`config.mk`:
```
export PLATFORM = asap7
export DESIGN_NAME = tile_stim_sequencer
export DESIGN_NICKNAME = d
export VERILOG_FILES = /design/src/rtl/tile_stim_pkg.sv /design/src/rtl/stim_lfsr32.sv /design/src/rtl/tile_stim_sequencer.sv
export SDC_FILE = /design/constraint.sdc
export NUM_CORES = 1
export LEC_CHECK = 0
export ABC_AREA = 1
export BUFFER_PORTS_ARGS = -buffer_cell BUFx4_ASAP7_75t_R
export CORE_MARGIN = 1.5
export CORE_UTILIZATION = 35
export CORNER = TC
export DETAILED_ROUTE_END_ITERATION = 10
export PLACE_DENSITY_LB_ADDON = 0.08
export SETUP_SLACK_MARGIN = 30.0
export SLEW_MARGIN = 0
export SYNTH_ARGS = -nofsm -noshare
export SYNTH_HDL_FRONTEND = slang
export SYNTH_SLANG_ARGS = --single-unit
```
`constraint.sdc`:
```
# times in ps, capacitances in fF
create_clock -name clk -period 470 [get_ports clk]
set_clock_uncertainty 15 [all_clocks]
set_input_delay 70.5 -clock clk [delete_from_list [all_inputs] [get_ports clk]]
set_output_delay 70.5 -clock clk [all_outputs]
set_load 5 [all_outputs]
```
`src/rtl/tile_stim_pkg.sv`:
```
// Shared types and constants for the CGRA tile stimulus sequencer.
package tile_stim_pkg;

  typedef enum logic [2:0] {
    ST_IDLE,
    ST_RESET,
    ST_CONFIG,
    ST_RUN,
    ST_DONE
  } state_t;

  // Right-shift Galois mask for x^32 + x^22 + x^2 + x + 1
  localparam logic [31:0] LFSR_POLY   = 32'h8020_0003;
  localparam logic [31:0] GOLDEN_SEED = 32'h9E37_79B9;

  localparam int RD_ADDR_LSB = 32;
  localparam int RD_DATA_LSB = 0;

  function automatic logic [31:0] lfsr_step(input logic [31:0] s);
    return s[0] ? ((s >> 1) ^ LFSR_POLY) : (s >> 1);
  endfunction

endpackage

```
`src/rtl/stim_lfsr32.sv`:
```
// 32-bit Galois LFSR with synchronous seed load and advance enable.
module stim_lfsr32 (
  input  logic        clk,
  input  logic        reset_n,
  input  logic [31:0] seed,
  input  logic        load,
  input  logic        advance,
  output logic [31:0] out
);
  import tile_stim_pkg::*;

  always_ff @(posedge clk or negedge reset_n) begin
    if (!reset_n)      out <= 32'd1;
    else if (load)     out <= seed;
    else if (advance)  out <= lfsr_step(out);
  end

endmodule

```
`src/rtl/tile_stim_sequencer.sv`:
```
// Tile bring-up sequencer: hold reset, stream config words, then drive
// windowed enables and LFSR/counter data channels for a fixed run length.
module tile_stim_sequencer #(
  parameter int          NUM_CH     = 4,
  parameter int          DATA_W     = 16,
  parameter int          NUM_EN     = 2,
  parameter int          CNT_W      = 20,
  parameter int          CFG_AW     = 10,
  parameter int          RST_CYCLES = 8,
  parameter logic [31:0] SEED       = 32'hACE1_0001
) (
  input  logic                     clk,
  input  logic                     reset_n,
  input  logic                     start,
  input  logic [CFG_AW:0]          cfg_num_words,
  input  logic [CNT_W-1:0]         run_len,
  input  logic [NUM_EN*CNT_W-1:0]  en_start,
  input  logic [NUM_EN*CNT_W-1:0]  en_stop,
  input  logic [NUM_CH-1:0]        ch_mode,
  output logic [CFG_AW-1:0]        cfg_mem_addr,
  input  logic [63:0]              cfg_mem_rdata,
  output logic                     tile_reset,
  output logic [31:0]              config_addr,
  output logic [31:0]              config_data,
  output logic                     config_valid,
  output logic [NUM_CH*DATA_W-1:0] data_out,
  output logic [NUM_EN-1:0]        en_out,
  output logic [CNT_W-1:0]         count,
  output logic                     busy,
  output logic                     done
);
  import tile_stim_pkg::*;

  localparam int              RW       = $clog2(RST_CYCLES + 1);
  localparam int              CW       = CFG_AW + 2;
  localparam logic [RW-1:0]   RST_LAST = RW'(RST_CYCLES - 1);

  state_t            state;
  logic [RW-1:0]     rst_cnt;
  logic [CW-1:0]     cfg_cnt;
  logic [CW-1:0]     cfg_inc;
  logic [CW-1:0]     n_ext;
  logic              run_last;
  logic              run_enter;
  logic              lfsr_load;
  logic              lfsr_adv;
  logic [CNT_W-1:0]  cnt_nxt;
  logic [NUM_EN-1:0] en_nxt;
  logic [NUM_CH*DATA_W-1:0] data_nxt;
  logic [31:0]       lfsr_q [NUM_CH];

  assign n_ext     = CW'(cfg_num_words);
  assign cfg_inc   = cfg_cnt + CW'(1);
  assign run_last  = (run_len == '0) || (count == run_len - CNT_W'(1));
  assign lfsr_load = start && ((state == ST_IDLE) || (state == ST_DONE));
  assign lfsr_adv  = (state == ST_RUN);
  assign run_enter = ((state == ST_RESET) && (rst_cnt == RST_LAST) && (cfg_num_words == '0)) ||
                     ((state == ST_CONFIG) && (cfg_cnt == n_ext + CW'(1)));

  for (genvar g = 0; g < NUM_CH; g++) begin : g_ch
    localparam logic [31:0] RAW_SEED = SEED ^ 32'(GOLDEN_SEED * (g + 1));
    localparam logic [31:0] CH_SEED  = (RAW_SEED == 32'd0) ? 32'd1 : RAW_SEED;
    stim_lfsr32 u_lfsr (
      .clk     (clk),
      .reset_n (reset_n),
      .seed    (CH_SEED),
      .load    (lfsr_load),
      .advance (lfsr_adv),
      .out     (lfsr_q[g])
    );
  end

  // Values the outputs take in the next RUN cycle (count 0 on RUN entry).
  always_comb begin
    cnt_nxt  = (state == ST_RUN) ? count + CNT_W'(1) : '0;
    en_nxt   = '0;
    data_nxt = '0;
    for (int e = 0; e < NUM_EN; e++) begin
      en_nxt[e] = (cnt_nxt >= en_start[e*CNT_W +: CNT_W]) &&
                  (cnt_nxt <  en_stop[e*CNT_W +: CNT_W]);
    end
    for (int c = 0; c < NUM_CH; c++) begin
      data_nxt[c*DATA_W +: DATA_W] = ch_mode[c] ? DATA_W'(cnt_nxt) :
        DATA_W'((state == ST_RUN) ? lfsr_step(lfsr_q[c]) : lfsr_q[c]);
    end
  end

  always_ff @(posedge clk or negedge reset_n) begin
    if (!reset_n) begin
      state        <= ST_IDLE;
      rst_cnt      <= '0;
      cfg_cnt      <= '0;
      cfg_mem_addr <= '0;
      config_addr  <= '0;
      config_data  <= '0;
      config_valid <= 1'b0;
      tile_reset   <= 1'b1;
      count        <= '0;
      en_out       <= '0;
      data_out     <= '0;
      busy         <= 1'b0;
      done         <= 1'b0;
    end else begin
      config_valid <= 1'b0;
      unique case (state)
        ST_IDLE, ST_DONE: begin
          if (start) begin
            state      <= ST_RESET;
            rst_cnt    <= '0;
            tile_reset <= 1'b1;
            busy       <= 1'b1;
            done       <= 1'b0;
          end
        end
        ST_RESET: begin
          rst_cnt <= rst_cnt + RW'(1);
          if (rst_cnt == RST_LAST) begin
            tile_reset <= 1'b0;
            if (cfg_num_words == '0) begin
              state <= ST_RUN;
            end else begin
              state        <= ST_CONFIG;
              cfg_cnt      <= '0;
              cfg_mem_addr <= '0;
            end
          end
        end
        ST_CONFIG: begin
          cfg_cnt <= cfg_inc;
          if (cfg_inc < n_ext) cfg_mem_addr <= CFG_AW'(cfg_inc);
          // Read data for the address of cycle k arrives in cycle k+1.
          if ((cfg_cnt != '0) && (cfg_cnt <= n_ext)) begin
            config_valid <= 1'b1;
            config_addr  <= cfg_mem_rdata[RD_ADDR_LSB +: 32];
            config_data  <= cfg_mem_rdata[RD_DATA_LSB +: 32];
          end
          if (cfg_cnt == n_ext + CW'(1)) state <= ST_RUN;
        end
        ST_RUN: begin
          if (run_last) begin
            state  <= ST_DONE;
            busy   <= 1'b0;
            done   <= 1'b1;
            en_out <= '0;
          end
        end
        default: state <= ST_IDLE;
      endcase

      if (run_enter || ((state == ST_RUN) && !run_last)) begin
        count    <= cnt_nxt;
        en_out   <= en_nxt;
        data_out <= data_nxt;
      end
    end
  end

endmodule

```
Yosys cells after proc, flatten, opt, wreduce, memory -nomap -nowiden
Index checks and enable logic that the tools add are counted.
{ "word_totals": {"register_bits": 311, "in_bits": 182, "out_inout_bits": 164} }
{ "classes": {"eq_ne": 13, "bitwise_logic": 4, "addsub": 5, "n_lt_le_gt_ge": 6, "n_reduce_logical": 32, "n_mux": 45} }
{ "op_table": {"columns": ["cell", "count"], "rows": [
  ["$mux 32", 12],
  ["$mux 16", 4],
  ["$ge 20x20->1", 2],
  ["$lt 20x20->1", 2],
  ["$mux 10", 3],
  ["$mux 12", 2],
  ["$pmux 12 s2", 1],
  ["$add 20x1->20 const B", 1],
  ["$eq 20x20->1", 1],
  ["$logic_not 20->1", 1],
  ["$mux 20", 1],
  ["$pmux 10 s2", 1],
  ["$sub 20x1->20 const B", 1],
  ["$not 3->4", 4],
  ["$add 11x1->12 const B", 1],
  ["$add 12x1->12 const B", 1],
  ["$eq 12x12->1", 1],
  ["$le 12x11->1", 1],
  ["$lt 12x11->1", 1],
  ["$mux 3", 4],
  ["$pmux 3 s4", 1],
  ["$reduce_bool 12->1", 1],
  ["$reduce_bool 2->1", 6],
  ["$logic_not 11->1", 1],
  ["other kinds (20)", 51]
]} }

Longest topological paths before layout
Gate-level depths: netlist (run 1).
{ "logic_depth": {"word_depth": 8, "depth_mapped": 17, "depth_no_buf": 16} }

Modules after synthesis
From an unflattened synthesis (run 1), not the netlist that was laid out.
{ "hier_totals": {"cells_unflattened": 2697, "hier_area_um2": 339.904} }
{ "by_module_without_submodules": {"columns": ["module", "area_each_um2", "cells_per_inst", "n_inst"], "rows": [
  ["tile_stim_sequencer", 220.522, 1841, 1],
  ["stim_lfsr32", 29.845, 214, 4]
]} }

Worst setup path before layout (run 1)
Ideal clock, no wire load.
{ "synth_timing": {"kind": "flip-flop to flip-flop", "start": "register cfg_cnt[4]", "end": "register cfg_mem_addr[4]", "path_stages_with_launch": 13, "period_less_slack_ps": 429.0, "setup_slack_ps": 41.0, "arrival_time_ps": 393.3, "required_time_ps": 434.3, "cell_sequence": "DFFASRHQNx1 > INVx1 > NAND3x2 > NOR3x2 > NAND2x2 > NOR2x2 > NAND2x2 > NOR2x1 > XOR2x2 > OAI21x1 > OAI21x1 > AOI21x1 > NOR2x2"} }
{ "synth_between": {"elab_chain_len": 4} }
{ "synth_rtl": {"columns": ["element", "line", "text"], "rows": [
  ["start, declared", "tile_stim_sequencer.sv:40", "logic [CW-1:0] cfg_cnt;"],
  ["start signal, assigned", "tile_stim_sequencer.sv:129", "cfg_cnt <= cfg_inc;"],
  ["$add 12x1->12 *", "tile_stim_sequencer.sv:53", "assign cfg_inc = cfg_cnt + CW'(1);"],
  ["$lt 12x11->1", "tile_stim_sequencer.sv:130", "if (cfg_inc < n_ext) cfg_mem_addr <= CFG_AW'(cfg_inc);"],
  ["$ne 2x1->1 (no line)", null, null],
  ["$reduce_and 4->1 (no line)", null, null],
  ["end signal, assigned", "tile_stim_sequencer.sv:130", null],
  ["end, declared", "tile_stim_sequencer.sv:20", "output logic [CFG_AW-1:0] cfg_mem_addr,"]
]} }
Every way passes the cells marked *; elsewhere a longest branch is shown, timed or not. The select of a mux whose other input is x is not followed.
A chain may end at the register's enable or synchronous reset.

Worst setup path after layout (run 1)
{ "layout_timing": {"start": "register cfg_cnt[4]", "end": "register count[10]"} }
{ "layout_between": {"elab_chain_len": 4} }
{ "layout_rtl": {"columns": ["element", "line", "text"], "rows": [
  ["$eq 12x12->1", "tile_stim_sequencer.sv:58", "((state == ST_CONFIG) && (cfg_cnt == n_ext + CW'(1)));"],
  ["$logic_and 1x1->1", "tile_stim_sequencer.sv:58", null],
  ["$logic_or 1x1->1", "tile_stim_sequencer.sv:57", "assign run_enter = ((state == ST_RESET) && (rst_cnt == RST_LAST) && (cfg_num_words == '0)) ||"],
  ["$logic_or 1x1->1", "tile_stim_sequencer.sv:150", "if (run_enter || ((state == ST_RUN) && !run_last)) begin"],
  ["end signal, assigned", "tile_stim_sequencer.sv:151", "count <= cnt_nxt;"],
  ["end, declared", "tile_stim_sequencer.sv:28", "output logic [CNT_W-1:0] count,"]
]} }
No other way between the ends.

==> summary.md, run 1 <==
| Metric | Value |
|---|---|
| Nets | `about 3100` |
| FF+latch count, synth | `311` |
| RSZ-0062 raised after global routing | `true` |
| Clock Sinks | `311` |
| Io pins | `between 300 and 400` |
| Sw Share | `between 40% and 50%` |
| HP Class | `input port to flop` |
| Fmax | `~2300 MHz` |
| Hold Violations, Final | `0` |
| M3 Usage GRT | `18.0%` |
| GPL Wtd Cong | `0.569` |
| Min Hold Slack | `7.91 ps` |
| YS warnings | `1` |
| Commonest non-fill, non-tap cell in the layout | `NOR2x1` |
| Synth async-reset ratio | `100%` |
| Delay of the slowest critical-path stage | `73 ps` |
| Crit. End Element | `flop` |
| First-pass iteration count of the detailed router | `4` |
| Crit-path cells | `XOR2x2 -> AND3x1 -> NOR2x1 -> NAND2x1 -> NOR2x1 -> NAND3x1 -> NOR3x1 -> AOI21x1 -> NAND2x2 -> BUFx10 -> NAND2x2 -> OA21x2` |
| # DRC | `0` |
| Largest cells by area after synthesis | `DFFASRHQNx1, NOR2x1, AO21x1, NAND2x1, INVx1` |
| Grt M4 use | `1.73%` |
| Crit-path leading delay family | `simple AND/OR/NAND/NOR gates` |
| Crit path buffers/inverters | `1` |
| Slowest-stage cell, CP | `DFFASRHQNx1` |
| Final slew viol count | `0` |
| GR M2 Demand/Resource | `20.7%` |
| H-tree lvl count | `1` |
| Maxcap violations | `0` |
| Final core occ | `44.4%` |
| Die width | `31.9 microns` |
| Setup TNS Final | `0 ps` |
| Period utilization | `93.1%` |
| P_int | `around 2.6 mW` |
| GR Overflow Total | `0` |
| Clock Pin Slew Worst Setup and Hold Paths | `17 ps` |
| Share of cells above drive strength 1 | `28.0%` |
| CTS tree | `done` |
| Design Area, Final | `366 sq um` |
| Clk root buf | `BUFx8` |
| Layout area overhead | `25.3%` |
| Final setup violation count | `0` |
| Worst skew pair latency | `about 92 ps` |
| Detailed Route WL | `7720 microns` |
| Startpoint class of the critical path | `flop` |
| Clock Power Share | `13.2%` |
| Worst-margin pin slew | `225 ps` |
| Setup CP Type | `flop to flop` |
| Commonest cells after routing, fill and taps aside | `NOR2x1, BUFx4, INVx1` |
| Register area | `118 sq um` |
| GRT busiest layer | `M2` |
| Final Critical Period | `438 ps` |
| Worst IR Drop VDD | `4.02 mV` |
| Arr. time, crit path | `491 ps` |
| Distinct cells, synth | `45` |
| Filler cells | `4361` |
| Largest net degree at the start of global routing | `94` |
| Area of the multi-input gates | `around 150 sq um` |
| Max_slew headroom | `29.7%` |
| Register area share after synthesis | `between 40 and 50%` |
| Clock buffer count from CTS | `20` |
| Crit path max fanout | `47` |
| Total global-route track usage | `just under 9%` |
| DP Area | `roughly 350 sq um` |
| Core ar. | `825 sq um` |
| Starting Density | `35.4%` |
| Pwr dens | `12800 mW/mm^2` |
| DIE HEIGHT | `31.9 microns` |
| Routed vias/inst | `6.74` |
| Vias in the first global route | `20100` |
| Routed length per instance | `2.39 microns` |
| Final HPWL DP | `5780 microns` |
| Flop pwr share | `between 20% and 30%` |
| Largest area contributor in the netlist | `DFFASRHQNx1` |
| PortBufs | `between 300 and 400` |
| Post-synth top area share | `40.4%` |
| Total net switching power | `2.04 mW` |
| Post-Syn Area | `292 sq um` |
| Syn_area_per_cell | `0.132 sq um` |
| First-pass GRT wire length | `11400 microns` |
| Die area | `~0.0010 sq mm` |
| Worst EP required | `524 ps` |
| Leak | `291 nW` |
| CTS Buffer Depth | `3` |
| Vias | `~22000` |
| Initial DRC Count | `roughly 460` |
| Logic pwr share | `58.2%` |
| Synth Instances | `2206` |
| Final ANT Viol Nets | `0` |
| Site Rows | `between 100 and 150` |
| Top FF cell, synth | `DFFASRHQNx1` |
| ANT cells | `0` |
| Status | `complete, no violations` |
[worst min-delay path: stages]
cell and delay (ps):
BUFx2 15, BUFx4 24, AO21x1 20
[registers in the layout, summed over array words and instances (netlist names)]
signal	cells
busy	1
cfg_cnt	12
cfg_mem_addr	10
config_addr	32
config_data	32
config_valid	1
count	20
data_out	64
done	1
en_out	2
g_ch.u_lfsr.out	128
rst_cnt	4
state	3
tile_reset	1
[cell usage after synthesis, types with 18 or more instances]
cell type and instances:
OAI21x1 76, BUFx2 86, OAI22x1 27, OA21x2 35
AO21x1 300, BUFx6f 20, XOR2x2 68, AOI22x1 31
AND3x1 73, NAND3x1 43, MAJx2 18, NOR2x1 361
NOR2x2 20, NAND2x1 193, AND2x2 52, DFFASRHQNx1 311
INVx1 325, AOI21x1 59
[power groups by stage]
stage / Clock (mW) / Sequential, mW / Combinational, mW
after floorplan: 0 / 1.32 / 2.04
after global placement: 0 / 1.36 / 2.59
after CTS: 0.631 / 1.34 / 2.63
after detailed placement: 0 / 1.36 / 2.60
final: 0.615 / 1.34 / 2.72
after global routing: 0.654 / 1.35 / 2.85
[worst paths after layout]
kind	start	endpoint	slack [ps]	depth (start not counted)
worst max-delay path	cfg_cnt[4]$_DFFE_PN0P_	count[10]$_DFFE_PN0P_	32	12
worst min-delay path	cfg_mem_rdata[60]	config_addr[28]$_DFFE_PN0P_	8	3
worst max register to register	cfg_cnt[4]$_DFFE_PN0P_	count[10]$_DFFE_PN0P_	32	12
worst min register to register	g_ch[2].u_lfsr.out[18]$_DFFE_PN0P_	g_ch[2].u_lfsr.out[17]$_DFFE_PN0P_	39	1
max in group asynchronous	reset_n	g_ch[1].u_lfsr.out[0]$_DFF_PN1_	296	4
min in group asynchronous	reset_n	count[2]$_DFFE_PN0P_	12	4
[metal layers]
layer	vias up	part of all wire, %	wire length, microns
M7	-	0	0
M6	0	0	0
M1	8179	-	-
M4	263	7.5	576
M3	1074	49	3760
M5	0	4.4	343
M2	12300	39	3040
[through the flow]
step | total power [mW] | setup WS, ps | cells
after floorplan | 3.36 | 41.0 | 2516
after global placement | 3.95 | 10.0 | 3082
after CTS | 4.60 | 30.5 | 3188
after global routing | 4.85 | 16.6 | 3233
final | 4.67 | 32.2 | 3233
after detailed placement | 3.96 | 6.71 | 3082
[kinds of logic (layout without fill, tap and decap cells)]
logic type / Yosys count / in the layout / share of synthesized area (%)
other cells: 1 / 311 / 0.0150
compound gates: 549 / 549 / 19.4
fa+ha+maj: 18 / 18 / 0.809
buf+inv: 446 / 897 / 8.60
xor+xnor: 88 / 88 / 4.85
simple gates: 793 / 793 / 26.0
flops: 311 / 311 / 40.4
[area by class of cell]
cell class,count,area share (%)
multi-input cells,1448,41.1
flip-flops and latches,311,32.2
repair buffers,532,14.6
inverters,332,4.03
tie cells,311,3.72
well taps,266,2.12
clock buffers,26,1.91
clock inverters,7,0.311
[repair_timing]
action / CTS / global route
hold buffers: 68 / 0
hold endpoints to repair: 77 / 0
setup buffers: 5 / 36
setup endpoints to repair: 2 / 71
gates cloned: 0 / 9
resized for setup: 2 / 53
pin swaps: 2 / 18
Power figures use the tool's default switching activity.
==> run 2, diff against run 1 <==
Settings changed: CTS_BUF_LIST set to BUFx16f_ASAP7_75t_R.
==> summary.md, run 2 (synthesis gave the netlist of run 1 again) <==
| Metric | Value |
|---|---|
| Status | `complete, no violations` |
| Flop2flop setup slack | `42 ps` |
| Site Rows | `106` |
| WHS Path Cells | `2` |
| Pwr dens | `roughly 13000 mW/mm^2` |
| Levels on crit path | `12` |
| Commonest non-fill, non-tap cell in the layout | `NOR2x1` |
| Filler cells | `4334` |
| First-pass GRT wire length | `~11000 microns` |
| Largest net degree at the start of global routing | `94` |
| Clock Pin Slew Worst Setup and Hold Paths | `19 ps` |
| H-tree lvl count | `1` |
| Starting Density | `~35%` |
| Nets | `a little over 3000` |
| Routed vias/inst | `just under 7` |
| Initial DRC Count | `slightly below 400` |
| Worst R2R Path Depth | `12` |
| Reg2reg start | `cfg_cnt[2]$_DFFE_PN0P_` |
| Worst EP required | `508 ps` |
| Logic pwr share | `57.5%` |
| GPL Wtd Cong | `0.569` |
| Arr. time, crit path | `around 470 ps` |
| Die area | `0.00102 sq mm` |
| Final slew viol count | `0` |
| Worst hold endpoint | `config_addr[19]$_DFFE_PN0P_` |
| Startpoint class of the critical path | `flop` |
| Vias in the first global route | `19800` |
| Max reg flops | `approximately 130` |
| Crit path buffers/inverters | `1` |
| HP Start | `cfg_mem_rdata[51]` |
| Pwr Total | `about 4.6 mW` |
| Final setup violation count | `0` |
| Share of cells above drive strength 1 | `between 20% and 30%` |
| GR Overflow Total | `0` |
| Top reg by flops | `g_ch.u_lfsr.out` |
| Crit-path leading delay family | `simple AND/OR/NAND/NOR gates` |
| RSZ-0062 raised after global routing | `true` |
| Leak | `roughly 280 nW` |
| Final HPWL DP | `5780 microns` |
| Top flop regs | `g_ch.u_lfsr.out x128, data_out x64` |
| Slowest-stage cell, CP | `DFFASRHQNx1` |
| Final Critical Period | `428 ps` |
| Final ANT Viol Nets | `0` |
| Crit. End Element | `flop` |
| Worst IR Drop VDD | `around 4.2 mV` |
| Total net switching power | `2.02 mW` |
| # DRC | `0` |
| CTS Buffer Depth | `3` |
| Vias | `21400` |
| Fmax | `around 2300 MHz` |
| Hold Violations, Final | `0` |
| Commonest cells after routing, fill and taps aside | `NOR2x1, BUFx4, INVx1` |
| Clock buffer count from CTS | `20` |
| Total global-route track usage | `8.71%` |
| Delay of the slowest critical-path stage | `78 ps` |
| ANT cells | `0` |
| Crit-path cells | `XNOR2x2 -> NOR2x1 -> NOR3x1 -> NAND2x1 -> NOR2x1 -> NAND3x1 -> NOR3x1 -> AOI21x1 -> NAND2x2 -> BUFx10 -> NAND2x2 -> OA21x2` |
| Sw Share | `43.9%` |
| Detailed Route WL | `7570 microns` |
| Clock Power Share | `13.4%` |
| CTS tree | `done` |
| Setup CP Type | `flop to flop` |
| P_int | `2.58 mW` |
| Maxcap violations | `0` |
| Crit path max fanout | `47` |
| Worst-margin pin slew | `between 200 and 250 ps` |
| Max_slew headroom | `31.3%` |
| First-pass iteration count of the detailed router | `4` |
| Layout area overhead | `23.0%` |
| Clock Sinks | `311` |
| DIE HEIGHT | `31.9 microns` |
| Die width | `31.9 microns` |
| Worst skew pair latency | `75 ps` |
| Flop pwr share | `just under 30%` |
| Setup TNS Final | `0 ps` |
| HP Class | `input port to flop` |
| RR Endpoint | `count[10]$_DFFE_PN0P_` |
| Io pins | `~350` |
| Routed length per instance | `between 2 and 2.5 microns` |
| PortBufs | `between 300 and 400` |
| Core ar. | `slightly above 800 sq um` |
| Period utilization | `91.1%` |
| Clk root buf | `BUFx16f` |
-- run 2: stage by stage --
stage / cell area [sq um] / setup slack [ps] / instances / util (%) / hold WS (ps)
finish: 359 / 41.9 / 3164 / 43.5 / 6.41
global route: 359 / 24.1 / 3164 / 43.5 / 2.08
CTS: 355 / 31.2 / 3136 / 43.1 / 0.185
detailed placement: 346 / 6.71 / 3082 / 41.9 / 41.6
global placement: 346 / 10.0 / 3082 / 41.9 / 41.1
floorplan: 306 / 41.0 / 2516 / - / 28.8
-- run 2: worst max-delay path by stage --
stage                                 startpoint                          end
after floorplan           cfg_cnt[4]$_DFFE_PN0P_  cfg_mem_addr[4]$_DFFE_PN0P_
after CTS                   state[0]$_DFFE_PN0P_        en_out[1]$_DFFE_PN0P_
final                     cfg_cnt[2]$_DFFE_PN0P_        count[10]$_DFFE_PN0P_
after global routing      cfg_cnt[2]$_DFFE_PN0P_     data_out[47]$_DFFE_PN0P_
after global placement                run_len[0]     data_out[57]$_DFFE_PN0P_
after detailed placement              run_len[1]     data_out[57]$_DFFE_PN0P_
-- run 2: what timing repair did --
action	4_1_cts	5_1_grt
hold buffers	17	0
resized for setup	3	27
setup buffers	4	28
pin swaps	2	13
setup endpoints to repair	2	61
hold endpoints to repair	25	0
-- run 2: worst register-to-register path, stage delays in order (launching register included) --
cell	delay, ps
DFFASRHQNx1	78
XNOR2x2	49
NOR2x1	15
NOR3x1	16
NAND2x1	15
NOR2x1	16
NAND3x1	19
NOR3x1	22
AOI21x1	33
NAND2x2	23
BUFx10	36
NAND2x2	46
OA21x2	24
-- run 2: final cells by class --
| type | count | area, sq um | share of cell area, % |
|---|---|---|---|
| Multi-Input combinational cell | 1448 | 150 | 41.8 |
| Tie cell | 311 | 13.6 | 3.79 |
| Clock inverter | 12 | 1.40 | 0.390 |
| Inverter | 332 | 14.8 | 4.11 |
| Timing Repair Buffer | 463 | 47.0 | 13.1 |
| Clock buffer | 21 | 6.74 | 1.87 |
| Tap cell | 266 | 7.76 | 2.16 |
| Sequential cell | 311 | 118 | 32.8 |
-- run 2: routing by layer --
| metal | track usage, % | share of wire, % | wire length (microns) |
|---|---|---|---|
| M7 | 0 | 0 | 0 |
| M6 | 0 | 0 | 0 |
| M5 | 2.18 | 4.7 | 352 |
| M4 | 1.77 | 7.1 | 534 |
| M3 | 17.7 | 48 | 3650 |
| M2 | 20.7 | 40 | 3030 |
-- run 2: power by group through the flow --
stage                     clock network, mW  registers (mW)  logic, mW
after floorplan                           0            1.32       2.04
after global placement                    0            1.36       2.59
after detailed placement                  0            1.36       2.60
after CTS                             0.635            1.34       2.62
after global routing                  0.657            1.35       2.77
final                                 0.616            1.34       2.65
==> run 3, diff against run 2 <==
Settings changed: MAX_ROUTING_LAYER set to M5.
==> summary.md, run 3 (synthesis gave the netlist of run 1 again) <==
| Metric | Value |
|---|---|
| Status | `complete, no violations` |
| Arr. time, crit path | `473 ps` |
| Vias in the first global route | `20000` |
| Filler cells | `roughly 4300` |
| Largest net degree at the start of global routing | `95` |
| Worst skew pair latency | `77 ps` |
| Routed length per instance | `between 2 and 2.5 microns` |
| Vias | `21800` |
| Flop2flop setup slack | `approximately 38 ps` |
| Area of the multi-input gates | `150 sq um` |
| Routed vias/inst | `6.79` |
| M2 wire length | `3110 microns` |
| Clk root buf | `BUFx16f` |
| Initial DRC Count | `395` |
| Pwr dens | `12800 mW/mm^2` |
| Worst hold endpoint | `config_data[17]$_DFFE_PN0P_` |
| HP Start | `cfg_mem_rdata[17]` |
| Max reg flops | `around 130` |
| DR WL M4 | `~560 microns` |
| Period utilization | `91.9%` |
| Reg2reg start | `cfg_cnt[4]$_DFFE_PN0P_` |
| Detailed Route WL | `7750 microns` |
| Setup TNS Final | `0 ps` |
| Io pins | `346` |
| Final ANT Viol Nets | `0` |
| Setup CP Type | `flop to flop` |
| Final slew viol count | `0` |
| Top reg by flops | `g_ch.u_lfsr.out` |
| Total global-route track usage | `11.5%` |
| Worst EP required | `around 510 ps` |
| Crit-path cells | `XOR2x2 -> AND3x1 -> NOR2x1 -> NAND2x1 -> NOR2x1 -> NAND3x1 -> NOR3x1 -> AOI21x1 -> NAND2x2 -> BUFx12f -> BUFx12f -> NAND2x1 -> OA21x2` |
| Leak | `286 nW` |
| Layout area overhead | `24.4%` |
| Starting Density | `35.4%` |
| Non-Filler Instances | `approximately 3200` |
| Startpoint class of the critical path | `flop` |
| Core ar. | `825 sq um` |
| ANT cells | `0` |
| Sw Share | `a little over two fifths` |
| Maxcap violations | `0` |
| RSZ-0062 raised after global routing | `true` |
| Site Rows | `106` |
| Max_slew headroom | `10.1%` |
| Final setup violation count | `0` |
| Commonest cells after routing, fill and taps aside | `NOR2x1, BUFx4, INVx1` |
| Clock Power Share | `13.7%` |
| Delay of the slowest critical-path stage | `71 ps` |
| HP Class | `input port to flop` |
| Total net switching power | `2.05 mW` |
| Share of cells above drive strength 1 | `27.3%` |
| Die width | `between 30 and 40 microns` |
| First-pass GRT wire length | `11400 microns` |
| Clock Pin Slew Worst Setup and Hold Paths | `18 ps` |
| Worst slack at placement | `4.28 ps` |
| Top flop regs | `g_ch.u_lfsr.out x128, data_out x64` |
| Hold Violations, Final | `0` |
| Worst-margin pin slew | `roughly 290 ps` |
| DIE HEIGHT | `~32 microns` |
| Worst IR Drop VDD | `3.60 mV` |
| Nets | `3114` |
| Dpl cells | `between 3000 and 4000` |
| PortBufs | `345` |
| Die area | `between 0.001 and 0.0015 sq mm` |
| Register area | `~120 sq um` |
| CTS tree | `done` |
| Fmax | `2320 MHz` |
| Crit. End Element | `flop` |
| P_int | `2.62 mW` |
| Routed length on M3 | `3750 microns` |
| # DRC | `0` |
| Worst R2R Path Depth | `13` |
| Clock Sinks | `311` |
| CTS Buffer Depth | `3` |
| Final setup margin | `38.1 ps` |
| Final Critical Period | `~430 ps` |
| Crit path max fanout | `21` |
| RR Endpoint | `data_out[26]$_DFFE_PN0P_` |
| GR Overflow Total | `0` |
| Commonest non-fill, non-tap cell in the layout | `NOR2x1` |
| Logic pwr share | `57.7%` |
| WHS Path Cells | `2` |
| Slowest-stage cell, CP | `DFFASRHQNx1` |
| GPL Wtd Cong | `0.626` |
| H-tree lvl count | `1` |
| First-pass iteration count of the detailed router | `4` |
| Final HPWL DP | `5820 microns` |
| Flop pwr share | `between 20% and 30%` |
| Clock buffer count from CTS | `20` |
==> run 3: cell count changes in the layout (fill, tap and decap cells not counted), moves of 2 or more <==
cell,before,now
NAND2x1,184,188
BUFx2,17,54
NAND2x2,20,17
INVx1,322,320
NOR2x1,358,360
BUFx10,5,1
BUFx12f,0,7
BUFx4f,2,4
INVx2,12,18
==> run 3: power groups by stage <==
stage               Combinational [mW]  Clock [mW]  Sequential (mW)
floorplan                         2.04           0             1.32
global placement                  2.60           0             1.36
detailed placement                2.61           0             1.36
CTS                               2.64       0.651             1.34
global route                      2.82       0.673             1.35
finish                            2.69       0.638             1.33
==> run 3: area by class of cell <==
cell class	instances	share of cell area (%)
flip-flops and latches	311	32.4
repair buffers	506	14.1
inverters	332	4.06
clock inverters	15	0.461
multi-input cells	1450	41.3
clock buffers	21	1.85
tie cells	311	3.74
well taps	266	2.13
==> run 3: what timing repair did <==
item,4_1_cts,5_1_grt
pin swaps,2,13
gates resized for setup,2,34
setup buffers,3,24
hold buffers,54,0
hold endpoints to repair,72,0
endpoints found under the setup margin,11,70
gates cloned,0,8
==> run 3: worst max-delay path by stage <==
stage,start,to
floorplan,cfg_cnt[4]$_DFFE_PN0P_,cfg_mem_addr[4]$_DFFE_PN0P_
global placement,run_len[0],data_out[57]$_DFFE_PN0P_
detailed placement,run_len[1],data_out[57]$_DFFE_PN0P_
CTS,count[0]$_DFFE_PN0P_,en_out[0]$_DFFE_PN0P_
global route,cfg_cnt[4]$_DFFE_PN0P_,count[3]$_DFFE_PN0P_
finish,cfg_cnt[4]$_DFFE_PN0P_,data_out[26]$_DFFE_PN0P_
==> run 3: routing by layer <==
metal | global-route usage (%) | up-vias | share of wire [%]
M1 | - | 8138 | -
M2 | 20.9 | 12400 | 40
M3 | 18.1 | 1001 | 48
M4 | 1.76 | 251 | 7.2
M5 | 2.01 | 0 | 4.2
M6 | - | 0 | 0
M7 | - | - | 0
==> run 3: through the flow <==
step | utilization [%] | power, mW | hold WS (ps) | cell area, sq um
CTS | 43.5 | 4.63 | 0.252 | 359
global placement | 41.9 | 3.96 | 41.2 | 346
finish | 44.0 | 4.67 | 5.82 | 363
global route | 44.0 | 4.85 | 0.640 | 363
detailed placement | 41.9 | 3.97 | 41.1 | 346
floorplan | - | 3.36 | 28.8 | 306
==> run 3: worst max-delay path: cells and delay by family, from the launching register on <==
family | cells | cell delay [ps]
xor+xnor | 1 | 47
flops | 1 | 71
simple gates | 8 | 138
compound gates | 2 | 55
buf+inv | 2 | 58
